### src/rtl/updown_pkg.sv
// Shared boundary-mode encodings for the counting primitives and the lab top-levels.
package updown_pkg;

    typedef logic [1:0] mode_t;

    localparam mode_t MODE_WRAP   = 2'b00;
    localparam mode_t MODE_SAT    = 2'b01;
    localparam mode_t MODE_BOUNCE = 2'b10;
    localparam mode_t MODE_HOLD   = 2'b11;

endpackage

### src/rtl/updown_counter_param.sv
// Parametrised up/down counter with wrap, saturate and bounce end-of-range behaviour,
// synchronous load, count enable and a registered terminal-count pulse.
module updown_counter_param
    import updown_pkg::*;
#(
    parameter int              WIDTH   = 8,
    parameter longint unsigned MAX_VAL = (64'd1 << WIDTH) - 64'd1
) (
    input  logic             clk,
    input  logic             rst_n,
    input  logic             en,
    input  logic             updown,
    input  logic [1:0]       mode,
    input  logic             load,
    input  logic [WIDTH-1:0] load_val,
    output logic [WIDTH-1:0] q,
    output logic             dir,
    output logic             tc,
    output logic             at_max,
    output logic             at_min
);

    localparam logic [WIDTH-1:0] MAX_Q = MAX_VAL[WIDTH-1:0];
    localparam logic [WIDTH-1:0] ONE_Q = WIDTH'(1);

    if ((WIDTH < 2) || (WIDTH > 32) || (MAX_VAL < 64'd1) ||
        (MAX_VAL > ((64'd1 << WIDTH) - 64'd1))) begin : g_param_check
        $fatal(1, "updown_counter_param: illegal WIDTH/MAX_VAL combination");
    end

    logic [WIDTH-1:0] count_q;
    logic [WIDTH-1:0] count_d;
    logic             dir_q;
    logic             dir_d;
    logic             tc_q;
    logic             tc_d;
    logic             step_up_s;
    logic             hit_s;
    logic             at_max_s;
    logic             at_min_s;

    // Values above MAX_VAL are unreachable but are treated as the upper bound.
    assign at_max_s  = (count_q >= MAX_Q);
    assign at_min_s  = (count_q == '0);
    assign step_up_s = (mode == MODE_BOUNCE) ? dir_q : updown;
    assign hit_s     = step_up_s ? at_max_s : at_min_s;

    // Next-state decode: load beats enable; every non-stepping cycle clears tc.
    always_comb begin
        count_d = count_q;
        dir_d   = dir_q;
        tc_d    = 1'b0;
        if (load) begin
            count_d = (load_val > MAX_Q) ? MAX_Q : load_val;
            dir_d   = updown;
        end else if (en) begin
            case (mode)
                MODE_WRAP: begin
                    dir_d = updown;
                    tc_d  = hit_s;
                    if (hit_s) begin
                        count_d = updown ? '0 : MAX_Q;
                    end else begin
                        count_d = updown ? (count_q + ONE_Q) : (count_q - ONE_Q);
                    end
                end
                MODE_SAT: begin
                    dir_d = updown;
                    tc_d  = hit_s;
                    if (hit_s) begin
                        count_d = updown ? MAX_Q : '0;
                    end else begin
                        count_d = updown ? (count_q + ONE_Q) : (count_q - ONE_Q);
                    end
                end
                MODE_BOUNCE: begin
                    tc_d = hit_s;
                    if (hit_s) begin
                        dir_d   = ~dir_q;
                        count_d = dir_q ? (MAX_Q - ONE_Q) : ONE_Q;
                    end else begin
                        count_d = dir_q ? (count_q + ONE_Q) : (count_q - ONE_Q);
                    end
                end
                default: begin
                    count_d = count_q;
                    dir_d   = dir_q;
                end
            endcase
        end else begin
            count_d = count_q;
            dir_d   = dir_q;
        end
    end

    // State register with synchronous active-low reset.
    always_ff @(posedge clk) begin
        if (!rst_n) begin
            count_q <= '0;
            dir_q   <= 1'b1;
            tc_q    <= 1'b0;
        end else begin
            count_q <= count_d;
            dir_q   <= dir_d;
            tc_q    <= tc_d;
        end
    end

    assign q      = count_q;
    assign dir    = dir_q;
    assign tc     = tc_q;
    assign at_max = at_max_s;
    assign at_min = at_min_s;

endmodule

### config.mk
export PLATFORM = asap7
export DESIGN_NAME = updown_counter_param
export DESIGN_NICKNAME = d
export VERILOG_FILES = /design/src/rtl/updown_pkg.sv /design/src/rtl/updown_counter_param.sv
export SDC_FILE = /design/constraint.sdc
export NUM_CORES = 1
export LEC_CHECK = 0
export BUFFER_PORTS_ARGS = -buffer_cell BUFx4_ASAP7_75t_R
export CELL_PAD_IN_SITES_DETAIL_PLACEMENT = 0
export CELL_PAD_IN_SITES_GLOBAL_PLACEMENT = 1
export CORE_MARGIN = 0.75
export CORE_UTILIZATION = 40
export CORNER = BC
export DETAILED_ROUTE_END_ITERATION = 16
export PLACE_DENSITY_LB_ADDON = 0.1
export SLEW_MARGIN = 20
export SYNTH_ARGS = -nofsm -noshare
export SYNTH_HDL_FRONTEND = slang
export SYNTH_SLANG_ARGS = --single-unit
### constraint.sdc
# times in ps, capacitances in fF
create_clock -name clk -period 500 [get_ports clk]
set_clock_uncertainty 10 [all_clocks]
set_input_delay 50 -clock clk [delete_from_list [all_inputs] [get_ports clk]]
set_output_delay 50 -clock clk [all_outputs]
set_load 0.5 [all_outputs]
== Yosys cells after proc, flatten, opt, wreduce, memory -nomap -nowiden ==
Index checks and enable logic that the tools add are counted.
Cells by class
  add/subtract/negate cells: 2
  magnitude comparators: 1
  equal/unequal tests: 3
  muxes and demuxes: 17
  bitwise operators: 4
  reductions and logical operators: 10
Operator list (count)
  $mux 8: 10
  $pmux 8 s3: 1
  $add 8x1->8 const B: 1
  $ge 8x8->1 const B: 1
  $logic_not 8->1: 1
  $sub 8x1->8 const B: 1
  $mux 1: 5
  $not 1->1: 4
  $reduce_bool 4->1: 1
  $reduce_or 4->1: 1
  $ne 3x3->1 const B: 1
  $reduce_and 3->1: 1
  $reduce_bool 3->1: 1
  $reduce_or 3->1: 1
  $eq 2x1->1 const B: 1
  $eq 2x2->1 const B: 1
  $logic_not 2->1: 1
  $pmux 1 s2: 1
  $reduce_and 2->1: 1
  $reduce_bool 2->1: 1
  $reduce_or 2->1: 1
Word-level totals
  bits in registers: 10
  input bits: 15

== Logic depth before layout (Yosys ltp) ==
Gate-level depths: netlist of run 1.
  depth in word-level cells: 7
  gate-level depth with buffers: 9

== Worst setup path after synthesis of run 1 ==
Ideal clock, no wire load.
  path kind: input to register
  from: input port mode[1]
  to: register count_q[0], in the netlist q[0]
  library setup time: 15.1 ps
  arrival: 231.4 ps
  path slack: 243.5 ps
  stages on the path: 9
  path buffers: 2
  cell sequence: BUFx2 > INVx1 > OA21x2 > OR4x2 > NAND2x1 > BUFx3 > AND3x1 > OA31x2 > OA21x2
On the way
  longest elaborated chain between the ends: 7
  elaborated cells between the ends (all ways): 13
RTL lines
  start: declaration: RTL line updown_counter_param.sv:13  | input logic [1:0] mode,
  $eq 2x2->1: RTL line updown_counter_param.sv:45, updown_counter_param.sv:57
  $mux 1: RTL line updown_counter_param.sv:45  | assign step_up_s = (mode == MODE_BOUNCE) ? dir_q : updown;
  $mux 1: RTL line updown_counter_param.sv:46  | assign hit_s = step_up_s ? at_max_s : at_min_s;
  $mux 8 (on tied branches): RTL line updown_counter_param.sv:78, updown_counter_param.sv:61, updown_counter_param.sv:70
  $pmux 8 s3: RTL line updown_counter_param.sv:57  | case (mode)
  $mux 8: RTL line updown_counter_param.sv:56  | end else if (en) begin
  $mux 8: RTL line updown_counter_param.sv:53  | if (load) begin
  end signal: assignment: RTL line updown_counter_param.sv:103  | count_q <= count_d;
  end: declaration: RTL line updown_counter_param.sv:31  | logic [WIDTH-1:0] count_q;
Parallel ways exist; a longest one is shown, timed or not. The select of a mux whose other input is x is not followed.
A chain may end at the register's enable or synchronous reset.

== Worst setup path in the final report of run 1 ==
  from: register count_q[0], in the netlist q[0]
  to: register count_q[6], in the netlist q[6]
On the way
  longest elaborated chain between the ends: 6
  elaborated cells between the ends (all ways): 13
RTL lines
  $sub 8x1->8, or another cell as far along: RTL line updown_counter_param.sv:64, updown_counter_param.sv:73, updown_counter_param.sv:82
  $mux 8, or another cell as far along: RTL line updown_counter_param.sv:82  | count_d = dir_q ? (count_q + ONE_Q) : (count_q - ONE_Q);
  $mux 8 (on tied branches): RTL line updown_counter_param.sv:78, updown_counter_param.sv:61, updown_counter_param.sv:70
  $pmux 8 s3 (*): RTL line updown_counter_param.sv:57
  $mux 8 (*): RTL line updown_counter_param.sv:56
  $mux 8 (*): RTL line updown_counter_param.sv:53
Mark *: on every way between the ends. The rest lies on a longest branch, timed or not. The select of a mux whose other input is x is not followed.

==> results list, run 1 <==
- The run finished with clean final reports.
- Capture point of the critical path: q[6]
- Max-slew violation count: 0
- Post-route cell area: 23.82 sq um
* Top cell family by delay on the critical path: simple AND/OR/NAND/NOR gates
* Die extent in y: 8.722 um
- The HPWL after detailed placement is 381.9 um.
* Number of clock sinks seen by CTS: 10
- Core Box Area: 50.42 sq um
- CTS clk-pin slew, worst paths: 16 ps
* Yosys warning count: 1
- In this run the tightest slew margin relative to its limit is 0.7193.
- Initial core utilization: 0.4138
- Post-cts gate resize count: 0
* Final estimated routing congestion in global placement: 0.5422
* Total negative setup slack: 0 ps
- For this run, the post-layout net count is 216.
- Synthesis produced a netlist whose cell count is 185.
- Remaining design rule violation count: 0
* Static power due to leakage: 15.36 nW
- Sorting the synthesized cells by area gives the leading types as DFFHQNx1, XNOR2x2, AO21x1.
- Setup violations remaining at the end of the flow were counted as 0.
- The tool flagged a number of max-cap violations equal to 0.
- Critical path's most frequent cell: AO221x1
- Total Routed Length: 507 um
* Number of standard-cell rows in the floorplan: 26
* Clk Latency, worst-skew pair: 30 ps
- Cell chain of the critical path: AND5x2 -> NAND3x2 -> OR4x2 -> NAND2x1 -> AO221x1 -> AO221x1 -> AO32x1
- After detailed placement, the total cell area comes to 23.61 sq um.
- In the final layout, the share of cells above drive strength 1 is 0.4372.
- Setup repair after global routing left no endpoint under its margin.
- Data arrival time of the critical path: 310 ps
- Post-layout min period: 297.7 ps
- The share of the Yosys chip area taken by registers is 0.1398.
- The cell sitting at the root of the clock tree is a BUFx2.
* Worst Reg-to-Reg Cells: 7
* Max stage delay on crit path: 75 ps
- Global-route usage over all layers: 0.08393
- Cell depth of the worst hold path: 2
* Critical Path Source Type: flop
- TritonCTS built the clock tree.
- After detailed routing, the average wire length per cell comes to 2.020 um.
* Pre-Repair DR Iteration Count: 4
* Fill cells: 273
* DRT M2 WL: 195 um
- Post-synthesis cell type count: 33
- Flop-to-flop setup slack: 202 ps
- Largest fanout on the critical path: 16
- Final period utilization: 0.5954
- After synthesis, the mean cell area works out to 0.1128 sq um.
- Worst VDD drop: 0.9104 mV
* Worst-margin pin slew: 89.82 ps
- 0 antenna diodes ended up in the layout.
- In this run the number of cells on the critical path is 7.
* Post-Syn Nets: 200
- The worst setup path is captured at a flop.
* Number of H-tree levels: 1
* Post-Synthesis Cell Area: 20.86 sq um
* Vias in the first global route: 1,669
- Buffers inserted during clock tree synthesis total 3.
- Hold-fix buffers, CTS: 0
- The critical path starts at q[0].
* Width of the die: 8.722 um
* Antenna-violating nets left: 0
- For this design, the slowest cell found on the critical path is DFFHQNx1.
- Fmax: 3.359 GHz
- CP Class: flop to flop
* Post-CTS repair timing setup buffer count: 0
* Register bit count reported by yosys: 10
* Total number of vias: 1,843
- Area share of the leading cell type in the synthesized netlist: 0.1398
- Hold WC Path Type: input pin to flop
- I/O pin total: 27
- Global-route wire length before repair: 807 um
- The tightest hold path in the finished design has a slack of 31.14 ps.
- The clock passes through at most 2 buffers.
- At the worst endpoint, the required time is 512 ps.
* Average via count per standard cell: 7.343
- Synthesis-to-finish area growth: 14.19%
* # port buffers: 26
* Power density normalized to cell area: 5946 mW/mm^2
- FF-to-FF Start: q[0]
- Routed wl M3: 255 um
- The number of buffers and inverters on the critical path is 0.
- Die footprint: 76.07 sq um
- DR WL M4: 32 um
* Final hold viol count: 0
* Global-route congestion overflow total: 0
* Pin count of the biggest net entering global routing: 17
- After the first detailed-routing iteration, the DRC count stood at 25.
- The endpoint identified for the worst register-to-register timing path is q[6].
* Yosys top cell by area: DFFHQNx1
-- layer usage --
metal	part of all wire	GRT usage
M7	0	0
M6	0	0
M5	0.045	0.03551
M4	0.063	0.007515
M3	0.50	0.1735
M2	0.38	0.1876
-- cell usage after synthesis --
cell type and count:
AO21x1 24, OA21x2 19, INVx1 16, XNOR2x2 14, AND2x2 10, BUFx2 10, DFFHQNx1 10, NAND2x1 9
NOR2x1 9, AND3x1 8, AND4x1 6, AO221x1 5, AO32x1 5, OR4x1 5, OA211x2 4, OR3x1 4
AND5x1 3, AOI21x1 3, OAI21x1 3, BUFx3 2, OA31x2 2, OR2x2 2, OR5x1 2, AND2x4 1
AND3x2 1, AND5x2 1, AO211x2 1, BUFx12f 1, BUFx4f 1, BUFx6f 1, INVx2 1, NAND3x2 1
OR4x2 1
-- sequential cells by signal, indices dropped and copies added, names as in the netlist --
signal / cells
dir: 1
q: 8
tc: 1
-- how the worst min path moves through the flow --
stage	start	endpoint	slack, ps
after CTS	en	tc	31
final	en	tc	31
after global placement	en	tc	64
after floorplan	en	tc	44
after global routing	en	tc	31
after detailed placement	en	tc	64
-- cells by family (layout without fill, tap and decap cells) --
logic type                Yosys count  in the layout  share of synthesized area
DFF                                10             10                     0.1398
xor gates and xnor gates           14             14                     0.1076
buffers and inverters              32             46                     0.1048
and+or+nand+nor                    63             63                     0.3033
AOI/OAI and AO/OA                  66             66                     0.3445
-- through the flow --
step                setup WS (ps)    util  std cells  power (W)
floorplan                   243.5       -        185  0.0001122
global placement            203.5  0.4682        248  0.0001227
detailed placement          200.9  0.4682        248  0.0001231
CTS                         204.9  0.4725        251  0.0001415
global route                192.0  0.4725        251  0.0001466
finish                      202.3  0.4725        251  0.0001417
-- cells in the final DEF, fill, tap and decap left out, drive strengths merged --
cell and count:
AO32 5, AO21 24, AND5 4, OR2 2, NOR2 9, OA31 2, AO211 1, NAND3 1
XNOR2 14, AND4 6, AND3 9, OAI21 3, AND2 11, OR4 6, INV 17, BUF 29
AO221 5, OR3 4, AOI21 3, OA211 4, DFFHQN 10, NAND2 9, OR5 2, OA21 19
-- worst reg2reg max path, delay by kind of cell, from the launching register on --
kind | cells | stage delay [ps]
AO/OA/AOI/OAI | 3 | 67
flip-flops | 1 | 75
AND/OR/NAND/NOR | 4 | 138
-- cell type report --
type,count,area (sq um),share of cell area
clock buffers,3,0.2187,0.009180
repair buffers,26,2.654,0.1114
inverters,17,0.7582,0.03182
multi-input cells,143,15.76,0.6616
well taps,52,1.516,0.06365
flip-flops and latches,10,2.916,0.1224
-- where the power goes --
part	internal, W	total, W	switching, W	leakage, nW
sequential	0.0000340	0.0000431	0.00000906	1.59
combinational	0.0000473	0.0000793	0.0000320	13.6
clock	0.00000811	0.0000193	0.0000111	0.130
(Power assumes the default switching activity.)
==> run 2, diff against run 1 <==
--- a/config.mk
+++ b/config.mk
@@ -5,6 +5,7 @@
 export SDC_FILE = /design/constraint.sdc
 export NUM_CORES = 1
 export LEC_CHECK = 0
+export ABC_AREA = 1
 export BUFFER_PORTS_ARGS = -buffer_cell BUFx4_ASAP7_75t_R
 export CELL_PAD_IN_SITES_DETAIL_PLACEMENT = 0
 export CELL_PAD_IN_SITES_GLOBAL_PLACEMENT = 1
==> constraint.sdc (replaced) <==
# times in ps, capacitances in fF
create_clock -name clk -period 240 [get_ports clk]
set_clock_uncertainty 10 [all_clocks]
set_input_delay 24 -clock clk [delete_from_list [all_inputs] [get_ports clk]]
set_output_delay 24 -clock clk [all_outputs]
set_load 0.5 [all_outputs]
==> results list, run 2 <==
- The tightest min-delay check is of the input pin to flop type.
- Largest register FFs: 8
* Post-Syn Area per Cell: 0.1091 sq um
- Global-route usage over all layers: 0.08329
* Violation count after the first detailed-route iteration: 24
- Flop-to-flop setup slack: 10 ps
- CTS built an H-tree with a depth of 1.
- Post-layout min period: 230.0 ps
* Relative slew slack: 0.7337
- Data required time at the worst endpoint: 248 ps
- Share of cells above drive strength 1: 0.3595
- Yosys attributes the largest share of cell area to NOR2x1, OAI21x1, DFFHQNx1.
- 0 antenna diodes ended up in the layout.
- The detail route stage leaves a number of antenna-violating nets equal to 0.
- Counting tap cells, the placed design contains a total of 290 instances.
* Post-Syn Instances: 205
- In this run the worst path has a maximum fanout of 4.
- The first detailed-routing pass ran for 2 iterations.
* Endpoint of the most critical register-to-register path: q[6]
* Fmax: 4.347 GHz
* Post-Syn Nets: 220
- Yosys warning count: 1
* # port buffers: 26
- Cell depth of the worst hold path: 3
* Worst-margin pin slew: 85.22 ps
* Final hold viol count: 0
* Initial core utilization: 0.4117
* Data arrival time of the critical path: 238 ps
- Endpoint kind of the worst setup timing path: flop
- Most common cell after layout, fill and taps aside: NOR2x1
* Pin count of the biggest net entering global routing: 13
- Excluding fillers, the count of instances in the completed layout stands at 296.
* Most frequently used cell type in the post-synthesis netlist: NOR2x1
* Net count of the finished layout: 258
- Worst VDD drop: 2.154 mV
- STA classifies the critical path startpoint as a flop.
- The region available for standard cell placement spans 54.33 sq um.
- Most instantiated flip-flop cell in the synthesis netlist: DFFHQNx1
- Static power due to leakage: 16.74 nW
* Seq/Total Area, Yosys: 0.1304
* Die footprint: 80.59 sq um
- Measured in cells, the most critical reg-to-reg path has a length of 12.
* Power density normalized to cell area: 12,650 mW/mm^2
- Buffers from clock root to sink, at most: 2
- Post-detailed-route wirelength per cell: 1.679 um
* Num CTS Buffers: 3
- Total number of vias: 1,814
- The startpoint identified for the worst register-to-register timing path is q[4].
- Maxcap violations: 0
* Vias in the first global route: 1,753
- In this run the vertical extent of the chip is 8.977 um.
- For the worst-skew pair, the clock arrives at the later sink with an insertion delay of 30 ps.
- Of the available clock period, the critical path in the final layout requires 0.9585.
* Total Routed Length: 497 um
- Critical Path Source: q[4]
- The filler cells instantiated in the layout total 311.
* Post-DP HPWL: 400 um
* Register bit count reported by yosys: 10
- The commonest cells after synthesis are NOR2x1, NAND2x1, OAI21x1.
- Clock Root Buffer: BUFx2
* Max-slew violation count: 0
- Source of the worst hold timing path: rst_n
- The floorplan has 27 rows.
* Worst setup slack before clock tree synthesis: 6.732 ps
- In the synthesized netlist the async set-or-reset flop fraction comes to 0.
- End of the worst hold path: dir
- Global-route congestion overflow total: 0
- Post-Synthesis Cell Area: 22.37 sq um
- From left edge to right edge, the die measures 8.977 um.
- TritonCTS clock tree: built
* Number of clock sinks seen by CTS: 10
- After layout, the worst setup slack is 9.956 ps.
- Global-route wire length before repair: 827 um
* Area share of the leading cell type in the synthesized netlist: 0.1447
* Synthesis-to-finish area growth: 23.79%
* Final number of setup-violating endpoints: 0
- NOR2x1 takes more of the synthesized area than any other cell.
- CTS clk-pin slew, worst paths: 17 ps
- In the routed layout, each cell is associated on average with a via count of 6.128.
- Pin placement for this block handled 27 I/O pins.
* Outcome: complete, no violations
- Post-synthesis cell type count: 22
- Highest-count cells in the layout ignoring fill and taps: NOR2x1, NAND2x1, OAI21x1, BUFx4, AOI21x1
- Final estimated routing congestion in global placement: 0.5806
- The critical path is of the flop to flop type.
- Remaining design rule violation count: 0
==> run 2: routing by layer <==
metal,GRT usage,vias up,routed length (um)
M2,0.1890,960,203
M4,0.01470,22,27
M3,0.1738,97,251
M6,0,0,0
M5,0.02203,0,14
M1,-,735,-
M7,0,-,0
==> run 2: final cells by class <==
class | count | area (sq um) | area share
Multi-Input combinational cell | 165 | 17.80 | 0.6430
Inverter | 23 | 1.094 | 0.03949
Tap cell | 54 | 1.575 | 0.05687
Clock buffer | 4 | 0.3353 | 0.01211
Sequential cell | 10 | 2.960 | 0.1069
Timing Repair Buffer | 40 | 3.922 | 0.1417
==> run 2: worst max-delay path, cell delays in order (launching register included) <==
cell and delay, ps:
DFFHQNx2 51, NAND2x1 19, NOR2x1 16, NAND2x2 17, NOR2x2 10, NOR2x1 10, NOR2x1 16, AOI21x1 15
BUFx6f 16, NAND2x1 7, NAND2x1 9, OAI21x1 9, AOI21x1 9
==> run 2: kinds of logic after synthesis <==
| kind of cell | share of synthesized area |
|---|---|
| flops | 0.1304 |
| buf+inv | 0.07627 |
| compound gates | 0.3422 |
| xor+xnor | 0.07171 |
| simple gates | 0.3794 |
==> run 2: how the worst max path moves through the flow <==
stage / slack, ps / to / depth (start not counted)
global route: -0.6 / q[6] / 12
floorplan: 9 / q[1] / 10
detailed placement: 7 / q[7] / 11
CTS: 2 / q[4] / 11
finish: 10 / q[6] / 12
global placement: 9 / q[7] / 11
==> run 2: power breakdown <==
part	switching (W)	internal, W
logic	0.000123	0.0000953
registers	0.00000807	0.0000709
clock network	0.0000260	0.0000268
total	0.000157	0.000193
==> run 2: timing repair <==
item | in CTS | in global routing
resized for setup | 0 | 4
hold buffers | 1 | 0
setup buffers | 0 | 1
endpoints found under the setup margin | 0 | 5
endpoints found under the hold margin | 1 | 0
==> run 2: stage by stage <==
| stage | utilization | setup TNS [ps] | area, sq um | total power (W) | hold WS (ps) |
|---|---|---|---|---|---|
| final | 0.5097 | 0 | 27.69 | 0.0003502 | 5.762 |
| after global routing | 0.5097 | -0.5983 | 27.69 | 0.0003650 | 4.582 |
| after CTS | 0.5051 | 0 | 27.44 | 0.0003496 | 5.128 |
| after detailed placement | 0.4976 | 0 | 27.03 | 0.0002968 | 28.75 |
| after global placement | 0.4976 | 0 | 27.03 | 0.0002966 | 28.25 |
| after floorplan | - | 0 | 22.37 | 0.0002547 | 10.63 |
==> run 3, diff against run 2 <==
==> constraint.sdc (replaced) <==
# times in ps, capacitances in fF
create_clock -name clk -period 250 [get_ports clk]
set_clock_uncertainty 10 [all_clocks]
set_input_delay 25 -clock clk [delete_from_list [all_inputs] [get_ports clk]]
set_output_delay 25 -clock clk [all_outputs]
set_load 0.5 [all_outputs]
==> results list, run 3 (synthesis gave the netlist of run 2 again) <==
* Synthesis-to-finish area growth: 20.73%
- CTS clk-pin slew, worst paths: 15 ps
- Post-layout min period: 237.8 ps
- Data arrival time of the critical path: 245 ps
* Internal power component: 0.0001714 W
* Data required time at the worst endpoint: 257 ps
- Power density normalized to cell area: 11,780 mW/mm^2
- Core Box Area: 54.33 sq um
- Largest register FFs: 8
- Total negative setup slack: 0 ps
- Clk Latency, worst-skew pair: 29 ps
* Switching Share: 0.4612
- The worst setup path is launched from a flop.
- The share of total power dissipated in combinational logic is 0.643.
- 27 I/O pins were placed.
- Number of cells in the design after placement: 286
- For this block, the routed nets add up to 507 um of wire.
* Final number of setup-violating endpoints: 0
- For this run, the slowest stage of the critical path takes 53 ps.
- Of the cells placed in the final design, the portion with a size suffix greater than 1 is 0.3347.
- For this design the static power due to leakage is 16.07 nW.
* Total number of vias: 1,817
- CTS built an H-tree with a depth of 1.
- Number of standard-cell rows in the floorplan: 27
- The worst-case IR drop observed on VDD is 2.177 mV.
- Number of antenna cells inserted: 0
- Net count of the finished layout: 253
- Before antenna repair, the detailed router went through 2 iterations.
- The die is 8.977 um tall.
- Setup repair after global routing left no endpoint under its margin.
- In this run the worst hold path is classified as input pin to flop.
- The share of total power dissipated in sequential elements is 0.239.
- Relative slew slack: 0.7363
- After legalization and detailed placement, the total HPWL measured 398.8 um.
- In this run the power spent charging and discharging nets is 0.0001467 W.
* Number of standard cells in the layout, taps in and fillers out: 290
- Final hold analysis gives a worst-case slack of 8.575 ps.
- The final-report max-slew violation count was 0.
- In the finished design, the share of the clock period the worst path needs comes to 0.9512.
- In the post-route analysis, the smallest setup slack over all paths is 12.20 ps.
- The library cell used most frequently in the layout, excluding fill and tap cells, is NOR2x1.
- The first global-routing pass estimated 800 um of wire.
- The congestion estimate from routability-driven global placement came to 0.5792.
- Prior to clock tree synthesis, the placed netlist has a worst setup slack of 14.61 ps.
- From left edge to right edge, the die measures 8.977 um.
- In the final layout, the multi-input gates occupy 17.74 sq um.
- The most numerous cell type found on the critical path is NOR2x1.
* Library cell contributing the largest single delay on the critical path: DFFHQNx2
- Violation count after the first detailed-route iteration: 26
- Dividing the detail-routed wire length by the instance count gives 1.748 um.
* Antenna-violating nets left: 0
* CP Class: flop to flop
- Global routing finished with a remaining overflow of 0.
- Clock share of power: 0.119
* Average via count per standard cell: 6.266
* Maxcap violations: 0
- Buffers from clock root to sink, at most: 2
- Num CTS Buffers: 3
- For this configuration, the core starts out at a cell density of 0.4117.
- Buf+Inv Stages, Crit Path: 1
- Traced cell by cell, the critical path runs through NAND2x1 -> NOR2x1 -> NAND2x2 -> NOR2x2 -> NOR2x1 -> NOR2x1 -> AOI21x1 -> INVx1 -> OAI21x1 -> OAI21x1 -> AOI21x1.
- For this run, the total global-route usage over all layers was measured as 0.08068.
- The cell family contributing the most delay on the critical path is simple AND/OR/NAND/NOR gates.
- Highest-count cells in the layout ignoring fill and taps: NOR2x1, NAND2x1, OAI21x1, BUFx4, AOI21x1
- The flow ran to the end, and the final reports show no timing, DRC or antenna violations.
* Sum of internal, switching and leakage power: 0.0003181 W
* # port buffers: 26
- Post-CTS repair timing setup buffer count: 0
- TritonCTS clock tree: built
* Die footprint: 80.59 sq um
* Worst-margin pin slew: 84.40 ps
- Pin count of the biggest net entering global routing: 13
- In this run the worst path has a maximum fanout of 5.
* Number of clock sinks seen by CTS: 10
- Vias in the first global route: 1,732
- The tree is rooted in a BUFx2.
- Sequential cell area in the final layout: 2.945 sq um
- The number of hold-slack violations in the final timing report is 0.
- Fill cells: 319
- Endpoint kind of the worst setup timing path: flop
* Remaining design rule violation count: 0
* Fmax: 4.205 GHz
run 3: cell count changes in the layout (fill, tap and decap cells not counted):
cell,delta
DFFHQNx1,+1
BUFx3,-4
BUFx6f,-1
DFFHQNx2,-1
BUFx4f,-1
NAND2x1,+1
NAND2x2,-1
run 3: power groups by stage:
stage | clock network [W] | registers [W] | logic [W]
global route | 0.0000401 | 0.0000763 | 0.000214
detailed placement | 0 | 0.0000775 | 0.000204
CTS | 0.0000387 | 0.0000756 | 0.000205
global placement | 0 | 0.0000774 | 0.000203
finish | 0.0000377 | 0.0000760 | 0.000204
floorplan | 0 | 0.0000762 | 0.000168
run 3: cell type report:
class,count,share of cell area
clock buffer,3,0.008099
inverter,23,0.04050
multi-input combinational,165,0.6571
sequential,10,0.1091
tap,54,0.05832
timing repair buffer,35,0.1269
run 3: metrics by stage:
step / util / area [sq um]
after floorplan: - / 22.37
after global placement: 0.4911 / 26.68
after detailed placement: 0.4911 / 26.68
after CTS: 0.4965 / 26.97
after global routing: 0.4970 / 27.00
final: 0.4970 / 27.00
run 3: what timing repair did:
| item | 4_1_cts | 5_1_grt |
|---|---|---|
| endpoints found under the setup margin | 0 | 2 |
| hold buffers | 1 | 0 |
| resized for setup | 0 | 2 |
| hold endpoints to repair | 1 | 0 |
run 3: routing by layer:
| metal | GRT usage | wire length, um | part of all wire | vias up |
|---|---|---|---|---|
| M2 | 0.1832 | 202 | 0.40 | 968 |
| M7 | 0 | 0 | 0 | - |
| M3 | 0.1710 | 253 | 0.50 | 106 |
| M6 | 0 | 0 | 0 | 0 |
| M4 | 0.01785 | 40 | 0.079 | 19 |
| M1 | - | - | - | 724 |
| M5 | 0.01377 | 10 | 0.020 | 0 |
run 3: path summary, 6_finish.rpt:
path / cells past startpoint / slack (ps) / end / start
worst min register to register: 3 / 56 / q[2] / q[2]
worst min-delay path: 3 / 9 / dir / rst_n
worst max-delay path: 11 / 12 / q[4] / q[0]
worst max register to register: 11 / 12 / q[4] / q[0]
run 3: worst register-to-register path, stage delays in order (launching register included):
cell and delay (ps):
DFFHQNx2 53, NAND2x1 22, NOR2x1 15, NAND2x2 18, NOR2x2 10, NOR2x1 10, NOR2x1 16, AOI21x1 25
INVx1 17, OAI21x1 12, OAI21x1 10, AOI21x1 9
